Note: the PDK is modified. The flow below ran on IHP SG13G2 with a modified .lib file, in which the cells' delays, pin capacitances and power were randomly rescaled. The results are therefore not those of the original IHP SG13G2. The other PDK files (.lef, .gds, wire RC) are unchanged.

==> src/rtl/expansion_irq_ctrl_if.sv <==
// CPU bus snoop bundle for the expansion interrupt injector.
// Handshake: a bus cycle is live while AS_n is low; a write is qualified by RW=0 with
// UDS_n or LDS_n low, a read by RW=1. The slave acts once per AS_n-low period.
interface expansion_irq_ctrl_if;
  logic [23:1] ADDR;
  logic [15:0] DATA_IN;
  logic        AS_n;
  logic        UDS_n;
  logic        LDS_n;
  logic        RW;

  modport master (output ADDR, DATA_IN, AS_n, UDS_n, LDS_n, RW);
  modport slave  (input  ADDR, DATA_IN, AS_n, UDS_n, LDS_n, RW);
endinterface

==> src/rtl/expansion_irq_ctrl.sv <==
// Expansion interrupt injector: merges on-board sources into the CPU IPL at level 2/6.
// Optional macro IRQ_SYNC_EN selects a 2-flop input synchroniser (default: 1 capture flop).
module expansion_irq_ctrl #(
  parameter int         NUM_SRC     = 2,
  parameter logic [7:0] LEVEL6_MASK = 8'h00,
  parameter logic [7:0] EDGE_MASK   = 8'h00
) (
  input  logic                 CLK,
  input  logic                 RESET_n,
  expansion_irq_ctrl_if.slave  bus,
  input  logic [NUM_SRC-1:0]   irq_src,
  input  logic [2:0]           ipl_in,
  output logic [2:0]           ipl_out,
  output logic                 ovr_ports,
  output logic                 ovr_exter,
  output logic [NUM_SRC-1:0]   pending
);

  localparam logic [NUM_SRC-1:0] L6_MASK = LEVEL6_MASK[NUM_SRC-1:0];
  localparam logic [NUM_SRC-1:0] ED_MASK = EDGE_MASK[NUM_SRC-1:0];

  logic               r_ports_en, r_exter_en, r_master_en;
  logic               r_ack;
  logic               r_int2, r_int6;
  logic               r_ovr_ports, r_ovr_exter;
  logic [NUM_SRC-1:0] r_sync, r_prev, r_edge;

  logic               w_custom, w_wr, w_rd_intreqr;
  logic               w_wr_intena, w_wr_intreq;
  logic [NUM_SRC-1:0] w_clr, w_rise, w_pending;
  logic               w_unused;

  assign w_custom     = (bus.ADDR[23:16] == 8'hDF);
  assign w_wr         = w_custom & ~bus.AS_n & ~bus.RW & (~bus.UDS_n | ~bus.LDS_n) & ~r_ack;
  assign w_wr_intena  = w_wr & (bus.ADDR[11:1] == 11'h04D);
  assign w_wr_intreq  = w_wr & (bus.ADDR[11:1] == 11'h04E);
  assign w_rd_intreqr = w_custom & ~bus.AS_n & bus.RW & (bus.ADDR[11:1] == 11'h00F);
  assign w_unused     = ^{bus.ADDR[15:12], bus.DATA_IN[12:4], bus.DATA_IN[2:0]};

`ifdef IRQ_SYNC_EN
  logic [NUM_SRC-1:0] r_meta;
  always_ff @(posedge CLK or negedge RESET_n) begin
    if (!RESET_n) begin
      r_meta <= '0;
      r_sync <= '0;
    end else begin
      r_meta <= irq_src;
      r_sync <= r_meta;
    end
  end
`else
  always_ff @(posedge CLK or negedge RESET_n) begin
    if (!RESET_n) r_sync <= '0;
    else          r_sync <= irq_src;
  end
`endif

  // INTREQ clears apply only when the SET bit (15) is zero.
  assign w_clr = (w_wr_intreq && !bus.DATA_IN[15]) ?
                 (({NUM_SRC{bus.DATA_IN[3]}}  & ~L6_MASK) |
                  ({NUM_SRC{bus.DATA_IN[13]}} &  L6_MASK)) : '0;
  assign w_rise    = r_sync & ~r_prev;
  assign w_pending = (ED_MASK & r_edge) | (~ED_MASK & r_sync);
  assign pending   = w_pending;

  // Set is ORed in after the clear so a coincident new edge is never lost.
  always_ff @(posedge CLK or negedge RESET_n) begin
    if (!RESET_n) begin
      r_prev <= '0;
      r_edge <= '0;
    end else begin
      r_prev <= r_sync;
      r_edge <= ((r_edge & ~w_clr) | w_rise) & ED_MASK;
    end
  end

  always_ff @(posedge CLK or negedge RESET_n) begin
    if (!RESET_n) begin
      r_ack       <= 1'b0;
      r_ports_en  <= 1'b0;
      r_exter_en  <= 1'b0;
      r_master_en <= 1'b0;
    end else begin
      if (bus.AS_n)  r_ack <= 1'b0;
      else if (w_wr) r_ack <= 1'b1;
      if (w_wr_intena) begin
        if (bus.DATA_IN[3])  r_ports_en  <= bus.DATA_IN[15];
        if (bus.DATA_IN[13]) r_exter_en  <= bus.DATA_IN[15];
        if (bus.DATA_IN[14]) r_master_en <= bus.DATA_IN[15];
      end
    end
  end

  always_ff @(posedge CLK or negedge RESET_n) begin
    if (!RESET_n) begin
      r_int2      <= 1'b0;
      r_int6      <= 1'b0;
      r_ovr_ports <= 1'b0;
      r_ovr_exter <= 1'b0;
    end else begin
      r_int2      <= r_master_en & r_ports_en & (|(w_pending & ~L6_MASK));
      r_int6      <= r_master_en & r_exter_en & (|(w_pending &  L6_MASK));
      r_ovr_ports <= w_rd_intreqr & r_int2;
      r_ovr_exter <= w_rd_intreqr & r_int6;
    end
  end

  assign ovr_ports = r_ovr_ports;
  assign ovr_exter = r_ovr_exter;

  // IPL is active-low: a numerically larger code is a lower CPU level.
  always_comb begin
    ipl_out = ipl_in;
    if (r_int6 && (ipl_in > 3'b001))      ipl_out = 3'b001;
    else if (r_int2 && (ipl_in > 3'b101)) ipl_out = 3'b101;
  end

endmodule
==> src/flat_wrapper.sv <==
// flat-port wrapper written by rule: the top's interface ports become plain ports
module expansion_irq_ctrl_flat 
#(
  parameter int         NUM_SRC     = 2,
  parameter logic [7:0] LEVEL6_MASK = 8'h00,
  parameter logic [7:0] EDGE_MASK   = 8'h00
)
  (CLK, RESET_n, irq_src, ipl_in, ipl_out, ovr_ports, ovr_exter, pending, bus_ADDR, bus_DATA_IN, bus_AS_n, bus_UDS_n, bus_LDS_n, bus_RW);
  expansion_irq_ctrl_if bus_i ();
  input  logic CLK;
  input  logic RESET_n;
  input  logic [NUM_SRC-1:0] irq_src;
  input  logic [2:0] ipl_in;
  output logic [2:0] ipl_out;
  output logic ovr_ports;
  output logic ovr_exter;
  output logic [NUM_SRC-1:0] pending;
  input wire logic [$bits(bus_i.ADDR)-1:0] bus_ADDR;
  input wire logic [$bits(bus_i.DATA_IN)-1:0] bus_DATA_IN;
  input wire logic [$bits(bus_i.AS_n)-1:0] bus_AS_n;
  input wire logic [$bits(bus_i.UDS_n)-1:0] bus_UDS_n;
  input wire logic [$bits(bus_i.LDS_n)-1:0] bus_LDS_n;
  input wire logic [$bits(bus_i.RW)-1:0] bus_RW;
  assign bus_i.ADDR = bus_ADDR;
  assign bus_i.DATA_IN = bus_DATA_IN;
  assign bus_i.AS_n = bus_AS_n;
  assign bus_i.UDS_n = bus_UDS_n;
  assign bus_i.LDS_n = bus_LDS_n;
  assign bus_i.RW = bus_RW;
  expansion_irq_ctrl #(.NUM_SRC(NUM_SRC), .LEVEL6_MASK(LEVEL6_MASK), .EDGE_MASK(EDGE_MASK)) u_core (.CLK(CLK), .RESET_n(RESET_n), .bus(bus_i), .irq_src(irq_src), .ipl_in(ipl_in), .ipl_out(ipl_out), .ovr_ports(ovr_ports), .ovr_exter(ovr_exter), .pending(pending));
endmodule
==> config.mk <==
export PLATFORM = ihp-sg13g2
export DESIGN_NAME = expansion_irq_ctrl_flat
export DESIGN_NICKNAME = d
export VERILOG_FILES = /design/src/rtl/expansion_irq_ctrl_if.sv /design/src/rtl/expansion_irq_ctrl.sv /design/src/flat_wrapper.sv
export SDC_FILE = /design/constraint.sdc
export NUM_CORES = 1
export LEC_CHECK = 0
export ABC_AREA = 1
export BUFFER_PORTS_ARGS = -buffer_cell sg13g2_buf_2
export CORE_AREA = 18 18 81 84
export DETAILED_ROUTE_END_ITERATION = 12
export DIE_AREA = 0 0 99 102
export GPL_ROUTABILITY_DRIVEN = 0
export LIB_FILES = /design/modified/sg13g2_stdcell_typ_1p20V_25C.lib
export PLACE_DENSITY_LB_ADDON = 0.05
export SLEW_MARGIN = 10
export SYNTH_ARGS = -nofsm -noshare
export SYNTH_HDL_FRONTEND = slang
export SYNTH_SLANG_ARGS = --single-unit
==> constraint.sdc <==
create_clock -name CLK -period 0.8 [get_ports CLK]
set_input_delay 0.16 -clock CLK [delete_from_list [all_inputs] [get_ports CLK]]
set_output_delay 0.16 -clock CLK [all_outputs]
set_load 0.01 [all_outputs]
==> ihp-sg13g2_excerpts/config.mk <==
# Excerpt of ihp-sg13g2/config.mk
# The design's config.mk overrides what is set with ?=.
export DONT_USE_CELLS += \
sg13g2_lgcp_1 \
sg13g2_sighold \
sg13g2_slgcp_1 \
sg13g2_dfrbp_2
export IO_PLACER_V ?= Metal2
export IO_PLACER_H ?= Metal3
export MIN_ROUTING_LAYER    ?= Metal2
export MAX_ROUTING_LAYER    ?= Metal5
==> ihp-sg13g2_excerpts/tech.lef <==
# Excerpt of ihp-sg13g2/lef/sg13g2_tech.lef
LAYER Metal2
  TYPE ROUTING ;
  DIRECTION VERTICAL ;
  PITCH 0.48 ;
  WIDTH 0.20 ;
END Metal2
LAYER Metal3
  TYPE ROUTING ;
  DIRECTION HORIZONTAL ;
  PITCH 0.42 ;
  WIDTH 0.20 ;
END Metal3
LAYER Metal4
  TYPE ROUTING ;
  DIRECTION VERTICAL ;
  PITCH 0.48 ;
  WIDTH 0.20 ;
END Metal4
LAYER Metal5
  TYPE ROUTING ;
  DIRECTION HORIZONTAL ;
  PITCH 0.42 ;
  WIDTH 0.20 ;
END Metal5
# Excerpt of ihp-sg13g2/lef/sg13g2_stdcell.lef
SITE CoreSite
  CLASS CORE ;
  SIZE 0.48 BY 3.78 ;
END CoreSite
==> ihp-sg13g2_excerpts/setRC.tcl <==
# Excerpt of ihp-sg13g2/setRC.tcl
# Resistance in kohm and capacitance in pF, per um of wire. Final timing uses extracted values instead.
set_layer_rc -layer Metal2 -resistance 2.53519E-03 -capacitance 1.69121E-04
set_layer_rc -layer Metal3 -resistance 1.54329E-03 -capacitance 1.82832E-04
set_layer_rc -layer Metal4 -resistance 6.31424E-04 -capacitance 1.66454E-04
set_layer_rc -layer Metal5 -resistance 6.84051E-04 -capacitance 8.57431E-05
set_wire_rc -signal -resistance 2.07259E-03 -capacitance 1.73072E-04
set_wire_rc -clock -resistance 2.48603E-03 -capacitance 1.44812E-04
==> ihp-sg13g2_excerpts/modified/cells.lib <==
/* modified .lib: these are not the original PDK's values */
/* An excerpt, not the whole library; the values are the modified ones that the flow read. Cells:
   for some kinds of gate, the type with the most instances after synthesis of run 1. Some cells of
   the worst setup path after synthesis of run 1 are included. Some of that path's arcs have their
   delay table, with only the index points near the path's slews and loads. The other tables are
   samples, cut to their first index points. Other cells, attributes and tables are omitted. */
/* /design/modified/sg13g2_stdcell_typ_1p20V_25C.lib (modified) */
library (sg13g2_stdcell_typ_1p20V_25C) {
  delay_model : table_lookup;
  capacitive_load_unit (1,pf);
  leakage_power_unit : "1pW";
  time_unit : "1ns";
  voltage_unit : "1V";
  input_threshold_pct_fall : 50;
  input_threshold_pct_rise : 50;
  nom_voltage : 1.2;
  output_threshold_pct_fall : 50;
  output_threshold_pct_rise : 50;
  slew_lower_threshold_pct_fall : 20;
  slew_lower_threshold_pct_rise : 20;
  slew_upper_threshold_pct_fall : 80;
  slew_upper_threshold_pct_rise : 80;
  power_lut_template (POWER_7x7ds1) {
    variable_1 : input_transition_time;
    variable_2 : total_output_net_capacitance;
  }
  lu_table_template (TIMING_DELAY_7x7ds1) {
    variable_1 : input_net_transition;
    variable_2 : total_output_net_capacitance;
  }
  power_lut_template (passive_POWER_7x1ds1) {
    variable_1 : input_transition_time;
  }
  cell (sg13g2_and3_1) {
    area : 12.7008;
    cell_leakage_power : 129.063;
    pin (X) {
      direction : "output";
      function : "(A*B*C)";
      max_capacitance : 0.3;
      timing () {
        related_pin : "A";
        timing_sense : positive_unate;
        timing_type : combinational;
        cell_rise (TIMING_DELAY_7x7ds1) {
          index_1 ("0.0186, 0.0966, 0.174");
          index_2 ("0.001, 0.0234");
          values ( \
            "0.0827084, 0.152267", \
            "0.111964, 0.181993", \
            "0.133261, 0.204702" \
          );
        }
      }
    }
    pin (A) {
      direction : "input";
      capacitance : 0.00205393;
    }
    pin (B) {
      direction : "input";
      capacitance : 0.00203667;
    }
    pin (C) {
      direction : "input";
      capacitance : 0.00204321;
    }
  }
  cell (sg13g2_buf_1) {
    area : 7.2576;
    cell_leakage_power : 114.73;
    pin (X) {
      direction : "output";
      function : "A";
      max_capacitance : 0.3;
      timing () {
        related_pin : "A";
        timing_sense : positive_unate;
        timing_type : combinational;
        cell_rise (TIMING_DELAY_7x7ds1) {
          index_1 ("0.0186, 0.0966, 0.174");
          index_2 ("0.001, 0.0234, 0.039");
          values ( \
            "0.055168, 0.128, 0.176369", \
            "0.0921015, 0.165643, 0.214091", \
            "0.115205, 0.189565, 0.237921" \
          );
        }
      }
    }
    pin (A) {
      direction : "input";
      capacitance : 0.00233129;
    }
  }
  cell (sg13g2_dfrbpq_1) {
    area : 48.9888;
    cell_leakage_power : 724.933;
    pin (Q) {
      direction : "output";
      function : "IQ";
      max_capacitance : 0.3;
      timing () {
        related_pin : "CLK";
        timing_sense : non_unate;
        timing_type : rising_edge;
        cell_rise (TIMING_DELAY_7x7ds1) {
          index_1 ("0.0186, 0.0966");
          index_2 ("0.001, 0.0234, 0.039");
          values ( \
            "0.143807, 0.203832, 0.243682", \
            "0.178372, 0.238926, 0.278883" \
          );
        }
      }
    }
    pin (CLK) {
      direction : "input";
      capacitance : 0.00276968;
      internal_power () {
        rise_power (passive_POWER_7x1ds1) {
          index_1 ("0.0186, 0.0966, 0.174");
          values ( \
            "0.00695948, 0.00671611, 0.00673275" \
          );
        }
      }
    }
    pin (D) {
      direction : "input";
      capacitance : 0.00141962;
    }
    pin (RESET_B) {
      direction : "input";
      capacitance : 0.00508666;
    }
    ff (IQ,IQN) {
      clear : "RESET_B'";
      clocked_on : "CLK";
      next_state : "D";
    }
  }
  cell (sg13g2_inv_1) {
    area : 5.4432;
    cell_leakage_power : 61.1131;
    pin (Y) {
      direction : "output";
      function : "!(A)";
      max_capacitance : 0.3;
      timing () {
        related_pin : "A";
        timing_sense : negative_unate;
        timing_type : combinational;
        cell_rise (TIMING_DELAY_7x7ds1) {
          index_1 ("0.0186, 0.0966");
          index_2 ("0.001, 0.0234, 0.039");
          values ( \
            "0.0199478, 0.08235, 0.124293", \
            "0.0386384, 0.123558, 0.167172" \
          );
        }
      }
      internal_power () {
        related_pin : "A";
        rise_power (POWER_7x7ds1) {
          index_1 ("0.0186, 0.0966");
          index_2 ("0.001, 0.0234, 0.039");
          values ( \
            "0.00106286, 0.00136677, 0.00136259", \
            "0.00106254, 0.0011976, 0.00125126" \
          );
        }
      }
    }
    pin (A) {
      direction : "input";
      capacitance : 0.00309685;
    }
  }
  cell (sg13g2_nand2_1) {
    area : 7.2576;
    cell_leakage_power : 75.5584;
    pin (Y) {
      direction : "output";
      function : "!(A*B)";
      max_capacitance : 0.3;
      timing () {
        related_pin : "A";
        timing_sense : negative_unate;
        timing_type : combinational;
        cell_fall (TIMING_DELAY_7x7ds1) {
          index_1 ("0.0186, 0.0966");
          index_2 ("0.001, 0.0234");
          values ( \
            "0.0298478, 0.122901", \
            "0.0524019, 0.163943" \
          );
        }
      }
    }
    pin (A) {
      direction : "input";
      capacitance : 0.00337654;
    }
    pin (B) {
      direction : "input";
      capacitance : 0.0034844;
    }
  }
  cell (sg13g2_nor2_1) {
    area : 7.2576;
    cell_leakage_power : 72.9727;
    pin (Y) {
      direction : "output";
      function : "!(A+B)";
      max_capacitance : 0.3;
      timing () {
        related_pin : "A";
        timing_sense : negative_unate;
        timing_type : combinational;
        cell_fall (TIMING_DELAY_7x7ds1) {
          index_1 ("0.0186, 0.0966");
          index_2 ("0.001, 0.0234, 0.039");
          values ( \
            "0.0183573, 0.0559614, 0.0812176", \
            "0.0375488, 0.0899703, 0.11711" \
          );
        }
      }
      timing () {
        related_pin : "B";
        timing_sense : negative_unate;
        timing_type : combinational;
        cell_rise (TIMING_DELAY_7x7ds1) {
          index_1 ("0.0186, 0.0966");
          index_2 ("0.001, 0.0234, 0.039");
          values ( \
            "0.0258739, 0.122555, 0.188323", \
            "0.0425724, 0.148327, 0.214168" \
          );
        }
      }
      internal_power () {
        related_pin : "B";
        rise_power (POWER_7x7ds1) {
          index_1 ("0.0186, 0.0966");
          index_2 ("0.001, 0.0234");
          values ( \
            "0.00244761, 0.00290542", \
            "0.00235621, 0.00262787" \
          );
        }
      }
    }
    pin (A) {
      direction : "input";
      capacitance : 0.00282783;
    }
    pin (B) {
      direction : "input";
      capacitance : 0.00271473;
    }
  }
  cell (sg13g2_nor3_2) {
    area : 16.3296;
    pin (Y) {
      direction : "output";
      function : "!(A+B+C)";
      max_capacitance : 0.6;
      timing () {
        related_pin : "C";
        timing_sense : negative_unate;
        timing_type : combinational;
        cell_rise (TIMING_DELAY_7x7ds1) {
          index_1 ("0.0186, 0.0966, 0.174");
          index_2 ("0.001, 0.0468");
          values ( \
            "0.0337975, 0.185074", \
            "0.050755, 0.206472", \
            "0.0611675, 0.228817" \
          );
        }
      }
    }
    pin (A) {
      direction : "input";
      capacitance : 0.00535651;
    }
    pin (B) {
      direction : "input";
      capacitance : 0.00534917;
    }
    pin (C) {
      direction : "input";
      capacitance : 0.00518182;
    }
  }
  cell (sg13g2_o21ai_1) {
    area : 9.072;
    cell_leakage_power : 116.509;
    pin (Y) {
      direction : "output";
      function : "!((A1+A2)*B1)";
      max_capacitance : 0.3;
      timing () {
        related_pin : "A1";
        timing_sense : negative_unate;
        timing_type : combinational;
        cell_rise (TIMING_DELAY_7x7ds1) {
          index_1 ("0.0186, 0.0966, 0.174");
          index_2 ("0.001, 0.0234");
          values ( \
            "0.051468, 0.172193", \
            "0.0734182, 0.197145", \
            "0.0876907, 0.218499" \
          );
        }
      }
    }
    pin (A1) {
      direction : "input";
      capacitance : 0.00411329;
    }
    pin (A2) {
      direction : "input";
      capacitance : 0.00407553;
    }
    pin (B1) {
      direction : "input";
      capacitance : 0.00391575;
    }
  }
  cell (sg13g2_tielo) {
    area : 7.2576;
    cell_leakage_power : 83.8796;
    pin (L_LO) {
      direction : "output";
      function : "0";
    }
  }
}
# results with the modified .lib
=== Word-level counts from Yosys, hierarchy flattened ===
Cells that the tools add are included.

* Register bits after elaboration: 7
* Bits in latches: 0
* RAM bits: 0
* Bits in read-only memories: 0
* Logic and storage cells: 34
* Memories: 0

* Add/sub/neg operators: 0
* $mul: 0
* Div/mod/pow operators: 0
* $lt $le $gt $ge: 1
* Equality and inequality tests: 3
* Shifts and indexed selects: 0
* Mux-type cells: 3
* Bitwise logic cells: 16
* Reduce and logical (&&, ||, !) cells: 5

{| class="wikitable"
|+ Operators by type and width
! kind !! count
|-
| $eq A11 B4 Y1 const B || 1
|-
| $eq A11 B7 Y1 const B || 1
|-
| $and A1 B1 Y1 || 10
|-
| $eq A8 B8 Y1 const B || 1
|-
| $not A1 Y1 || 5
|-
| $reduce_and A2 Y1 || 2
|-
| $gt A3 B3 Y1 const B || 1
|-
| $mux W3 || 1
|-
| $mux W1 || 2
|-
| $reduce_bool A2 Y1 || 1
|-
| $reduce_or A2 Y1 || 1
|-
| $logic_and A1 B1 Y1 || 1
|-
| $or A1 B1 Y1 || 1
|}

=== Depth between registers and ports, before layout ===
Gate-level depths: netlist of run 1.

* Depth after elaboration: 7
* Depth in mapped cells: 8
* Gate-level depth less buffers: 8

=== Worst setup path before layout of run 1 ===
OpenSTA, ideal clock, no wires.

* Kind: input port to flip-flop
* Start: in bus_ADDR[20]
* End: reg u_core.r_master_en
* Library setup time: 107 ps
* Data arrival time: 537 ps
* Setup slack: 156 ps
* Stages on the path: 8
* Cells stage by stage: inv_1 > nand2_1 > nor2_1 > nand2_2 > nor3_2 > nand2_1 > nor3_1 > nor2_1

* Cells in the longest elaborated chain, start to end: 7

{| class="wikitable"
|+ Ends and longest elaborated chain
! item !! RTL line !! RTL
|-
| start, declared || flat_wrapper.sv:18 || <nowiki>input wire logic [$bits(bus_i.ADDR)-1:0] bus_ADDR;</nowiki>
|-
| $eq A8 B8 Y1 || expansion_irq_ctrl.sv:33 || <nowiki>assign w_custom = (bus.ADDR[23:16] == 8'hDF);</nowiki>
|-
| $and A1 B1 Y1 (4 in a row) || expansion_irq_ctrl.sv:34 || <nowiki>assign w_wr = w_custom & ~bus.AS_n & ~bus.RW & (~bus.UDS_n | ~bus.LDS_n) & ~r_ack;</nowiki>
|-
| $and A1 B1 Y1 || expansion_irq_ctrl.sv:35 || <nowiki>assign w_wr_intena = w_wr & (bus.ADDR[11:1] == 11'h04D);</nowiki>
|-
| $reduce_and A2 Y1 (no source line) || n/a ||
|-
| end signal, assigned || expansion_irq_ctrl.sv:89 || <nowiki>if (bus.DATA_IN[14]) r_master_en <= bus.DATA_IN[15];</nowiki>
|-
| end, declared || expansion_irq_ctrl.sv:22 || <nowiki>logic r_ports_en, r_exter_en, r_master_en;</nowiki>
|}

No other way between the ends.
A chain may end at the register's enable or synchronous reset.

=== Final worst setup path of run 1 ===
* Start: reg u_core.r_int2
* End: out ipl_out[0]

* Cells in the longest elaborated chain, start to end: 2

{| class="wikitable"
|+ Ends and longest elaborated chain
! item !! RTL line !! RTL
|-
| start, declared || expansion_irq_ctrl.sv:24 || <nowiki>logic r_int2, r_int6;</nowiki>
|-
| start signal, assigned || expansion_irq_ctrl.sv:101 || <nowiki>r_int2 <= r_master_en & r_ports_en & (|(w_pending & ~L6_MASK));</nowiki>
|-
| $logic_and A1 B1 Y1 || expansion_irq_ctrl.sv:115 || <nowiki>else if (r_int2 && (ipl_in > 3'b101)) ipl_out = 3'b101;</nowiki>
|-
| $mux W3 || expansion_irq_ctrl.sv:115 ||
|-
| end, declared || flat_wrapper.sv:14 || <nowiki>output logic [2:0] ipl_out;</nowiki>
|}

No other way between the ends.

=== Use of the excerpt's cells after synthesis of run 1 ===
{| class="wikitable"
|+ Instances and area
! cell !! count !! area of all instances (µm²)
|-
| inv_1 || 14 || 76.2
|-
| nor2_1 || 12 || 87.1
|-
| dfrbpq_1 || 7 || 342.9
|-
| nand2_1 || 7 || 50.8
|-
| nor3_2 || 3 || 49.0
|-
| o21ai_1 || 2 || 18.1
|-
| buf_1 || 2 || 14.5
|-
| and3_1 || 1 || 12.7
|-
| tielo || 1 || 7.3
|-
| types not in the excerpt (9) || 18 || 181.4
|-
| all cells || 67 || 840.1
|}

=== Worst setup path after synthesis of run 1, arc by arc ===
OpenSTA, ideal clock, no wires.

* Kind: input port to flip-flop
* Input arrival: 0.1600 ns

{| class="wikitable"
|+ Arcs
! cell !! timing arc !! transitions !! slew at the input (ns) !! fanout !! load (pF) !! arc delay (ns)
|-
| inv_1 || A->Y || fall->rise || 0.0000 || 1 || 0.0034 || 0.0217
|-
| nand2_1 || A->Y || rise->fall || 0.0178 || 1 || 0.0026 || 0.0364
|-
| nor2_1 || B->Y || fall->rise || 0.0275 || 1 || 0.0066 || 0.0524
|-
| nand2_2 || A->Y || rise->fall || 0.0542 || 2 || 0.0078 || 0.0532
|-
| nor3_2 || C->Y || fall->rise || 0.0415 || 2 || 0.0077 || 0.0612
|-
| nand2_1 || A->Y || rise->fall || 0.0664 || 2 || 0.0052 || 0.0634
|-
| nor3_1 || C->Y || fall->rise || 0.0498 || 1 || 0.0028 || 0.0593
|-
| nor2_1 || A->Y || rise->fall || 0.0581 || 1 || 0.0014 || 0.0289
|}

* Data arrival time: 0.5366 ns
* Data required time: 0.6926 ns
* Setup slack: 0.1560 ns

# results with the modified .lib
==> results of run 1 <==
[where the power goes]
group / internal, mW / switching (mW) / total [mW]
logic: 0.0432 / 0.0453 / 0.0884
registers: 0.298 / 0.00125 / 0.299
clock network: 0.0491 / 0.0757 / 0.125
[through the flow]
| stage | utilization (%) | hold WS, ps | total power [mW] | instances | setup slack [ps] |
|---|---|---|---|---|---|
| 3_3_place_gp | 29.5 | 238 | 0.390 | 105 | 5.70 |
| 2_1_floorplan | - | 190 | 0.337 | 67 | 156 |
| 6_report | 30.7 | 83.3 | 0.512 | 110 | 52.2 |
| 5_1_grt | 30.7 | 71.9 | 0.542 | 110 | 1.57 |
| 3_5_place_dp | 29.5 | 241 | 0.392 | 105 | 1.11 |
| 4_1_cts | 30.4 | 79.2 | 0.517 | 109 | 16.9 |
[placed cells by master (no fill, tap or decap)]
master,netlist,final
o21ai_1,2,2
inv_1,14,14
nor4_1,2,2
inv_2,0,1
inv_4,1,1
nand4_1,1,1
nor3_2,3,3
nand2b_1,1,1
nor2_2,0,1
tielo,1,1
nand2b_2,1,1
dfrbpq_2,0,1
and3_1,1,1
nand2_1,7,7
buf_1,2,3
nor3_1,4,4
nand2_2,3,3
nand3_1,1,1
nor2_1,12,11
buf_2,0,41
dfrbpq_1,7,6
nor2b_1,4,4
[layer usage]
layer,track usage [%],vias to the layer above,part of all wire [%]
Metal3,5.28,0,47
Metal2,7.24,184,53
Metal5,0,-,0
Metal4,0,0,0
Metal1,-,291,-
[final timing paths]
path | startpoint | endpoint | slack [ps]
min | irq_src[1] | u_core.pending[1]$_DFF_PN0_ | 80
max reg2reg | u_core.r_ack$_DFFE_PN0P_ | u_core.r_master_en$_DFFE_PN0P_ | 150
max | u_core.r_int2$_DFF_PN0_ | ipl_out[0] | 50
min in group asynchronous | RESET_n | u_core.r_int2$_DFF_PN0_ | 230
max in group asynchronous | RESET_n | u_core.r_ports_en$_DFFE_PN0P_ | 540
min reg2reg | u_core.r_master_en$_DFFE_PN0P_ | u_core.r_int2$_DFF_PN0_ | 250
[area by class of cell]
cell class | instances | area [µm²]
inverters | 15 | 88.9
multi-input cells | 42 | 392
fillers | 291 | 2780
clock inverters | 1 | 5.44
flip-flops and latches | 7 | 345
repair buffers | 41 | 367
tie cells | 1 | 7.26
clock buffers | 3 | 27.2
[registers in the layout, indices dropped and copies added, names as in the netlist]
register and count:
u_core.r_int2 1, u_core.r_master_en 1, u_core.r_ports_en 1, u_core.r_ack 1
u_core.ovr_ports 1, u_core.pending 2
[synth_stat cells, drive strengths merged]
cell type | instances | area, µm²
inv | 15 | 87.1
nor2 | 12 | 87.1
nand2 | 10 | 83.5
dfrbpq | 7 | 343
nor3 | 7 | 85.3
nor2b | 4 | 36.3
buf | 2 | 14.5
nand2b | 2 | 23.6
nor4 | 2 | 21.8
o21ai | 2 | 18.1
and3 | 1 | 12.7
nand3 | 1 | 9.07
nand4 | 1 | 10.9
tielo | 1 | 7.26
[repair_timing]
item                       CTS  global route
setup buffers                0             1
gates resized for setup      0             3
setup endpoints to repair    0             2
[cell families after synthesis]
| logic type | share of synthesized area [%] |
|---|---|
| other | 0.864 |
| AOI/OAI and AO/OA | 2.16 |
| and+or+nand+nor | 44.1 |
| DFF | 40.8 |
| buffers and inverters | 12.1 |
==> impl_metrics.tcl, run 1 <==
set metrics [dict create \
    htree_levels 1 \
    final_nets 161 \
    insertion_delay_ps 160 \
    die-width_um 99 \
    hold_class "in -> reg" \
    power.density_nw_per_um2 416 \
    viasPerCell 4.32 \
    drc 0 \
    max_stage_delay_ps 180 \
    path_max_fanout 2 \
    crit_chain "and3_1 > nor2_2 > inv_2 > buf_2" \
    synthCells 67 \
    dr.pass1.iters 2 \
    ant_nets 0 \
    rsz0062_at_grt "false" \
    drv_cap 0 \
    nWellTaps 0 \
    fmax_mhz 1340 \
    grt_pass1_vias 560 \
    cts_made_buffers 3 \
    final_cell_area_um2 1230 \
    hold_viol_final 0 \
    worstPathRequired_ps 640 \
    crit_path_end_kind "output pin" \
    yosysUniqueCellTypes 18 \
    rows 17 \
    drt_iter0_markers 12 \
    syn_avg_cell_area_um2 12.5 \
    path_delay_family "flip-flops" \
    crit_cells 4 \
    timing.setup.tns_ps 0 \
    grt_pass1_wl_mm 3.33 \
    irDropWorstVdd_mv 1.11 \
    dr_wl_metal4_um 0 \
    initial_utilization_pct 21.0 \
    wl_metal3_mm 1.02 \
    synthToLayoutAreaGrowth_pct 46.7 \
    tightest_slew_ps 152 \
    clockRootBuffer "buf_2" \
    setup_viol 0 \
    fanout_violations 0 \
    synth-warning-count 1 \
    hold_buffers 0 \
    leakage_nw 249 \
    start_kind "flop" \
    cts_tree "built" \
    crit_type "reg -> out" \
    gr-total-overflow 0 \
    clockBufferDepth 2 \
    vias 475 \
    crit_path_top_delay_cell "dfrbpq_2" \
    synth_fp_nets 117 \
    core_area_um2 4010 \
    wl_metal2_mm 1.13 \
    dp.final_hpwl_mm 1.95 \
    slew_headroom_pct 93.9 \
    fin_crit_sh_pct 93.5 \
    fin_worst_skew_ps 2.47 \
    design.die.area_um2 10100 \
    worstPathArrival_ps 590 \
    status "finished, final reports clean" \
    period_minus_slack_ps 748 \
    antenna_found_initial 0 \
    grt_max_degree 8 \
    clkTransAtPathRegs_ps 50 \
    syn_area_um2 840 \
    reg2reg_depth 6 \
    holdPathStages 1 \
    path_buf_inv 2 \
    slew_viol_final 0 \
    track_usage_pct 3.09 \
    clock_sinks 7 \
    fp.dieH_um 102 \
    ys_seq_elements 7 \
    antenna_cells 0 \
    io_buffers 38 \
    yosysSeqAreaShare_pct 40.8 \
    placed_area_um2 1180 \
    drt_wl_total_mm 2.14 \
    wl_per_cell_um 19.5 \
    drive_gt1_share_pct 47.3 \
    ios 57 \
]
(Power assumes the default switching activity.)
==> run 2: changes to the inputs <==
Settings changed: RECOVER_POWER set to 25.
# results with the modified .lib
==> run 2 against run 1 <==
Register-to-register slack hardly changed; first-iteration DRC count stayed put; clock power hardly changed; core utilization hardly changed; critical endpoint unchanged; clock-buffer cell count stayed put; sequential share of layout area hardly changed; combinational power hardly changed.
==> impl_metrics.tcl, run 2 (same netlist as run 1, synthesis figures left out) <==
set metrics [dict create \
    fin_ws_ps 52.2 \
    layoutNonFillerInstCount 110 \
    reg2reg_depth 6 \
    power.density_nw_per_um2 416 \
    hp-start "irq_src[1]" \
    nWellTaps 0 \
    wl_per_cell_um 19.5 \
    internal_power_mw 0.390 \
    holdPathStages 1 \
    htree_levels 1 \
    grt_max_degree 8 \
    leakage_nw 250 \
    whs_ps 83.3 \
    min_to "u_core.pending[1]$_DFF_PN0_" \
    initial_utilization_pct 21.0 \
    post-route-util_pct 30.7 \
    wl_metal3_mm 1.02 \
    period_minus_slack_ps 748 \
    design.die.area_um2 10100 \
    start_kind "flop" \
    clockRootBuffer "buf_2" \
    track_usage_pct 3.09 \
    timing.setup.tns_ps 0 \
    irDropWorstVdd_mv 1.11 \
    dr.pass1.iters 2 \
    comb_power_share_pct 17.2 \
    seq_power_share_pct 58.4 \
    drt_iter0_markers 12 \
    swShare_pct 23.9 \
    rows 17 \
    regArea_um2 345 \
    crit_path_end_kind "output pin" \
    fanout_violations 0 \
    slew_viol_final 0 \
    dp.final_hpwl_mm 1.95 \
    antenna_cells 0 \
    r2r_slack_ps 150 \
    ant_nets 0 \
    timing.rr.start "u_core.r_ack$_DFFE_PN0P_" \
    core_area_um2 4010 \
    grt_pass1_wl_mm 3.33 \
    fill_cells 290 \
    topRoutingLayerUsed "Metal3" \
    grt_pass1_vias 560 \
    clkPwrFrac_pct 24.4 \
    wl_metal2_mm 1.13 \
    slew_headroom_pct 91.8 \
    worstPathRequired_ps 640 \
    setup_viol 0 \
    clkTransAtPathRegs_ps 50 \
    io_buffers 38 \
    placed_area_um2 1180 \
    layout_common_cells "buf_2 (40), inv_1 (14), nor2_1 (11), nand2_1 (7), dfrbpq_1 (6)" \
    final_cell_area_um2 1230 \
    die-width_um 99 \
    synthToLayoutAreaGrowth_pct 46.4 \
    ios 57 \
    clock_sinks 7 \
    fin_crit_sh_pct 93.5 \
    fp.dieH_um 102 \
    drive_gt1_share_pct 46.4 \
    drt_wl_total_mm 2.14 \
    place_ws_ps 1.11 \
    tightest_slew_ps 205 \
    final_nets 161 \
    multi_input_area_um2 392 \
    largest_reg_flops 2 \
    insertion_delay_ps 160 \
    hold_class "in -> reg" \
    reg2reg_to "u_core.r_master_en$_DFFE_PN0P_" \
    crit_type "reg -> out" \
    final_common_cell "buf_2" \
    power_mw 0.512 \
    drc 0 \
    crit_chain "and3_1 > nor2_2 > inv_2 > buf_2" \
    switching_power_mw 0.122 \
    fin_worst_skew_ps 2.40 \
    cts_tree "built" \
    dr_wl_metal4_um 0 \
    placed_cells 105 \
    fmax_mhz 1340 \
    antenna_found_initial 0 \
    hold_viol_final 0 \
    status "finished, final reports clean" \
    viasPerCell 4.33 \
    clockBufferDepth 2 \
    drv_cap 0 \
    max_stage_delay_ps 180 \
    crit_path_top_delay_cell "dfrbpq_2" \
    rsz0062_at_grt "false" \
    path_max_fanout 2 \
    vias 476 \
    gr-total-overflow 0 \
    cts_made_buffers 3 \
    worstPathArrival_ps 590 \
]
-- run 2: area by class of cell --
class / instances / area share, %
inverter: 15 / 7.23
sequential: 7 / 28.0
clock inverter: 1 / 0.442
timing repair buffer: 41 / 29.6
multi-input combinational: 42 / 31.9
clock buffer: 3 / 2.21
tie: 1 / 0.590
-- run 2: metal layers --
layer | vias up | track usage [%]
Metal1 | 291 | -
Metal5 | - | 0
Metal3 | 0 | 5.28
Metal4 | 0 | 0
Metal2 | 185 | 7.24
-- run 2: what timing repair did --
action / 4_1_cts / 5_1_grt
setup buffers: 0 / 1
resized for setup: 0 / 3
hold buffers: 0 / 0
endpoints found under the setup margin: 0 / 2
-- run 2: how the worst max path moves through the flow --
stage	startpoint	to
after floorplan	bus_ADDR[20]	u_core.r_master_en$_DFFE_PN0P_
after global placement	bus_ADDR[20]	u_core.r_master_en$_DFFE_PN0P_
after detailed placement	bus_ADDR[20]	u_core.r_ports_en$_DFFE_PN0P_
after CTS	u_core.r_int2$_DFF_PN0_	ipl_out[0]
after global routing	u_core.r_int2$_DFF_PN0_	ipl_out[0]
final	u_core.r_int2$_DFF_PN0_	ipl_out[0]
-- run 2: critical path, delay by kind of cell (launching register included) --
| family | cells | cell delay, ps |
|---|---|---|
| DFF | 1 | 180 |
| and+or+nand+nor | 2 | 140 |
| buffers and inverters | 2 | 100 |
-- run 2: power groups by stage --
| stage | clock network [mW] | logic [mW] | registers [mW] |
|---|---|---|---|
| floorplan | 0 | 0.0330 | 0.304 |
| global placement | 0 | 0.0868 | 0.303 |
| detailed placement | 0 | 0.0884 | 0.303 |
| CTS | 0.130 | 0.0887 | 0.299 |
| global route | 0.142 | 0.100 | 0.299 |
| finish | 0.125 | 0.0881 | 0.299 |
==> run 3: changes to the inputs <==
Settings changed: PLACE_DENSITY set to 0.63, PLACE_DENSITY_LB_ADDON 0.05 to unset, SETUP_SLACK_MARGIN set to 0.05.
# results with the modified .lib
==> run 3 against run 2 <==
Clock skew increased by 1.0 ps; worst setup slack improved by 19 ps; routed wire length shrank 0.79%; combinational power hardly changed; sequential share of layout area is 0.35 points higher; clock-buffer cell count unchanged; critical path depth stayed put; first-iteration DRC count rose by 130%; critical path type unchanged; largest power group unchanged.
==> impl_metrics.tcl, run 3 (same netlist as run 1, synthesis figures left out) <==
set metrics [dict create \
    cts_tree "built" \
    wl_metal2_mm 1.48 \
    htree_levels 1 \
    drc 0 \
    final_common_cell "buf_2" \
    slew_headroom_pct 91.2 \
    power_mw 0.513 \
    multi_input_area_um2 388 \
    start_kind "flop" \
    cts_made_buffers 3 \
    reg2reg_to "u_core.r_ports_en$_DFFE_PN0P_" \
    worstPathRequired_ps 640 \
    fin_worst_skew_ps 3.44 \
    r2r_slack_ps 130 \
    crit_path_end_kind "output pin" \
    core_area_um2 4010 \
    insertion_delay_ps 170 \
    final_nets 159 \
    layout_common_cells "buf_2 (40), inv_1 (15), nor2_1 (12), nand2_1 (7), dfrbpq_1 (7)" \
    wl_per_cell_um 19.7 \
    irDropWorstVdd_mv 1.25 \
    placed_cells 103 \
    nWellTaps 0 \
    antenna_found_initial 0 \
    die-width_um 99 \
    initial_utilization_pct 21.0 \
    dr_wl_metal4_um 0 \
    viasPerCell 4.26 \
    post-route-util_pct 30.1 \
    leakage_nw 248 \
    fmax_mhz 1370 \
    ios 57 \
    tightest_slew_ps 221 \
    synthToLayoutAreaGrowth_pct 43.8 \
    hold_viol_final 0 \
    dp.final_hpwl_mm 1.96 \
    grt_pass1_wl_mm 3.20 \
    clockBufferDepth 2 \
    vias 460 \
    antenna_cells 0 \
    timing.rr.start "u_core.r_ack$_DFFE_PN0P_" \
    layoutNonFillerInstCount 108 \
    clock_sinks 7 \
    hold_class "in -> reg" \
    dr.pass1.iters 3 \
    clkTransAtPathRegs_ps 50 \
    whs_ps 83.4 \
    fin_crit_sh_pct 91.0 \
    status "finished, final reports clean" \
    fanout_violations 0 \
    grt_max_degree 8 \
    grt_pass1_vias 511 \
    slew_viol_final 0 \
    wl_metal3_um 644 \
    io_buffers 38 \
    drv_cap 0 \
    cp-startpoint "u_core.r_int2$_DFF_PN0_" \
    crit_path_end "ipl_out[0]" \
    track_usage_pct 3.00 \
    ant_nets 0 \
    largest_reg_flops 2 \
    regArea_um2 343 \
    fp.dieH_um 102 \
    path_max_fanout 2 \
    timing.setup.tns_ps 0 \
    design.die.area_um2 10100 \
    fill_cells 298 \
    crit_type "reg -> out" \
    drt_iter0_markers 27 \
    period_minus_slack_ps 728 \
    gr-total-overflow 0 \
    clockRootBuffer "buf_2" \
    setup_viol 0 \
    worstPathArrival_ps 570 \
    reg2reg_depth 6 \
    power.density_nw_per_um2 424 \
    rows 17 \
    drive_gt1_share_pct 44.4 \
    rsz0062_at_grt "true" \
    drt_wl_total_mm 2.13 \
]
run 3: cell count changes in the layout (fill, tap and decap cells not counted):
cell,change
buf_1,-2
dfrbpq_1,+1
dfrbpq_2,-1
inv_1,+1
inv_2,-1
nor2_1,+1
nor2_2,-1
run 3: how the worst min path moves through the flow:
stage | from | cells past startpoint | endpoint | slack [ps]
after CTS | irq_src[0] | 1 | u_core.pending[0]$_DFF_PN0_ | 80
after global placement | u_core.pending[1]$_DFF_PN0_ | 2 | u_core.r_int2$_DFF_PN0_ | 240
after floorplan | irq_src[0] | 0 | u_core.pending[0]$_DFF_PN0_ | 190
after global routing | irq_src[1] | 1 | u_core.pending[1]$_DFF_PN0_ | 60
after detailed placement | u_core.r_master_en$_DFFE_PN0P_ | 2 | u_core.r_int2$_DFF_PN0_ | 240
final | irq_src[0] | 1 | u_core.pending[0]$_DFF_PN0_ | 80
run 3: critical path: stages (launching register included):
cell      delay (ps)
dfrbpq_1         170
and3_1           100
nor2_1            20
inv_1             30
buf_2             80
run 3: layout make-up:
class / instances / area share (%)
timing repair buffer: 39 / 29.0
clock buffer: 3 / 2.25
multi-input combinational: 42 / 32.1
clock inverter: 1 / 0.450
inverter: 15 / 7.21
sequential: 7 / 28.4
tie: 1 / 0.601
run 3: metal layers:
metal,up-vias,track usage (%),part of all wire [%]
Metal3,0,3.42,30
Metal5,-,0,0
Metal1,287,-,-
Metal4,0,0,0
Metal2,173,9.21,70
run 3: metrics by stage:
step | cell area, µm² | worst slack (ps)
4_1_cts | 1210 | 58.6
6_report | 1210 | 71.7
3_3_place_gp | 1170 | 25.7
2_1_floorplan | 840 | 156
3_5_place_dp | 1170 | -5.31
5_1_grt | 1210 | 5.86
run 3: report_power, final:
group          internal, mW  switching (mW)
registers             0.298         0.00134
clock network        0.0491          0.0761
logic                0.0423          0.0459
total                 0.389           0.123
run 3: timing repair:
action | 4_1_cts | 5_1_grt
setup buffers | 1 | 0
gates resized for setup | 0 | 0
hold buffers | 0 | 0
endpoints found under the setup margin | 1 | 2
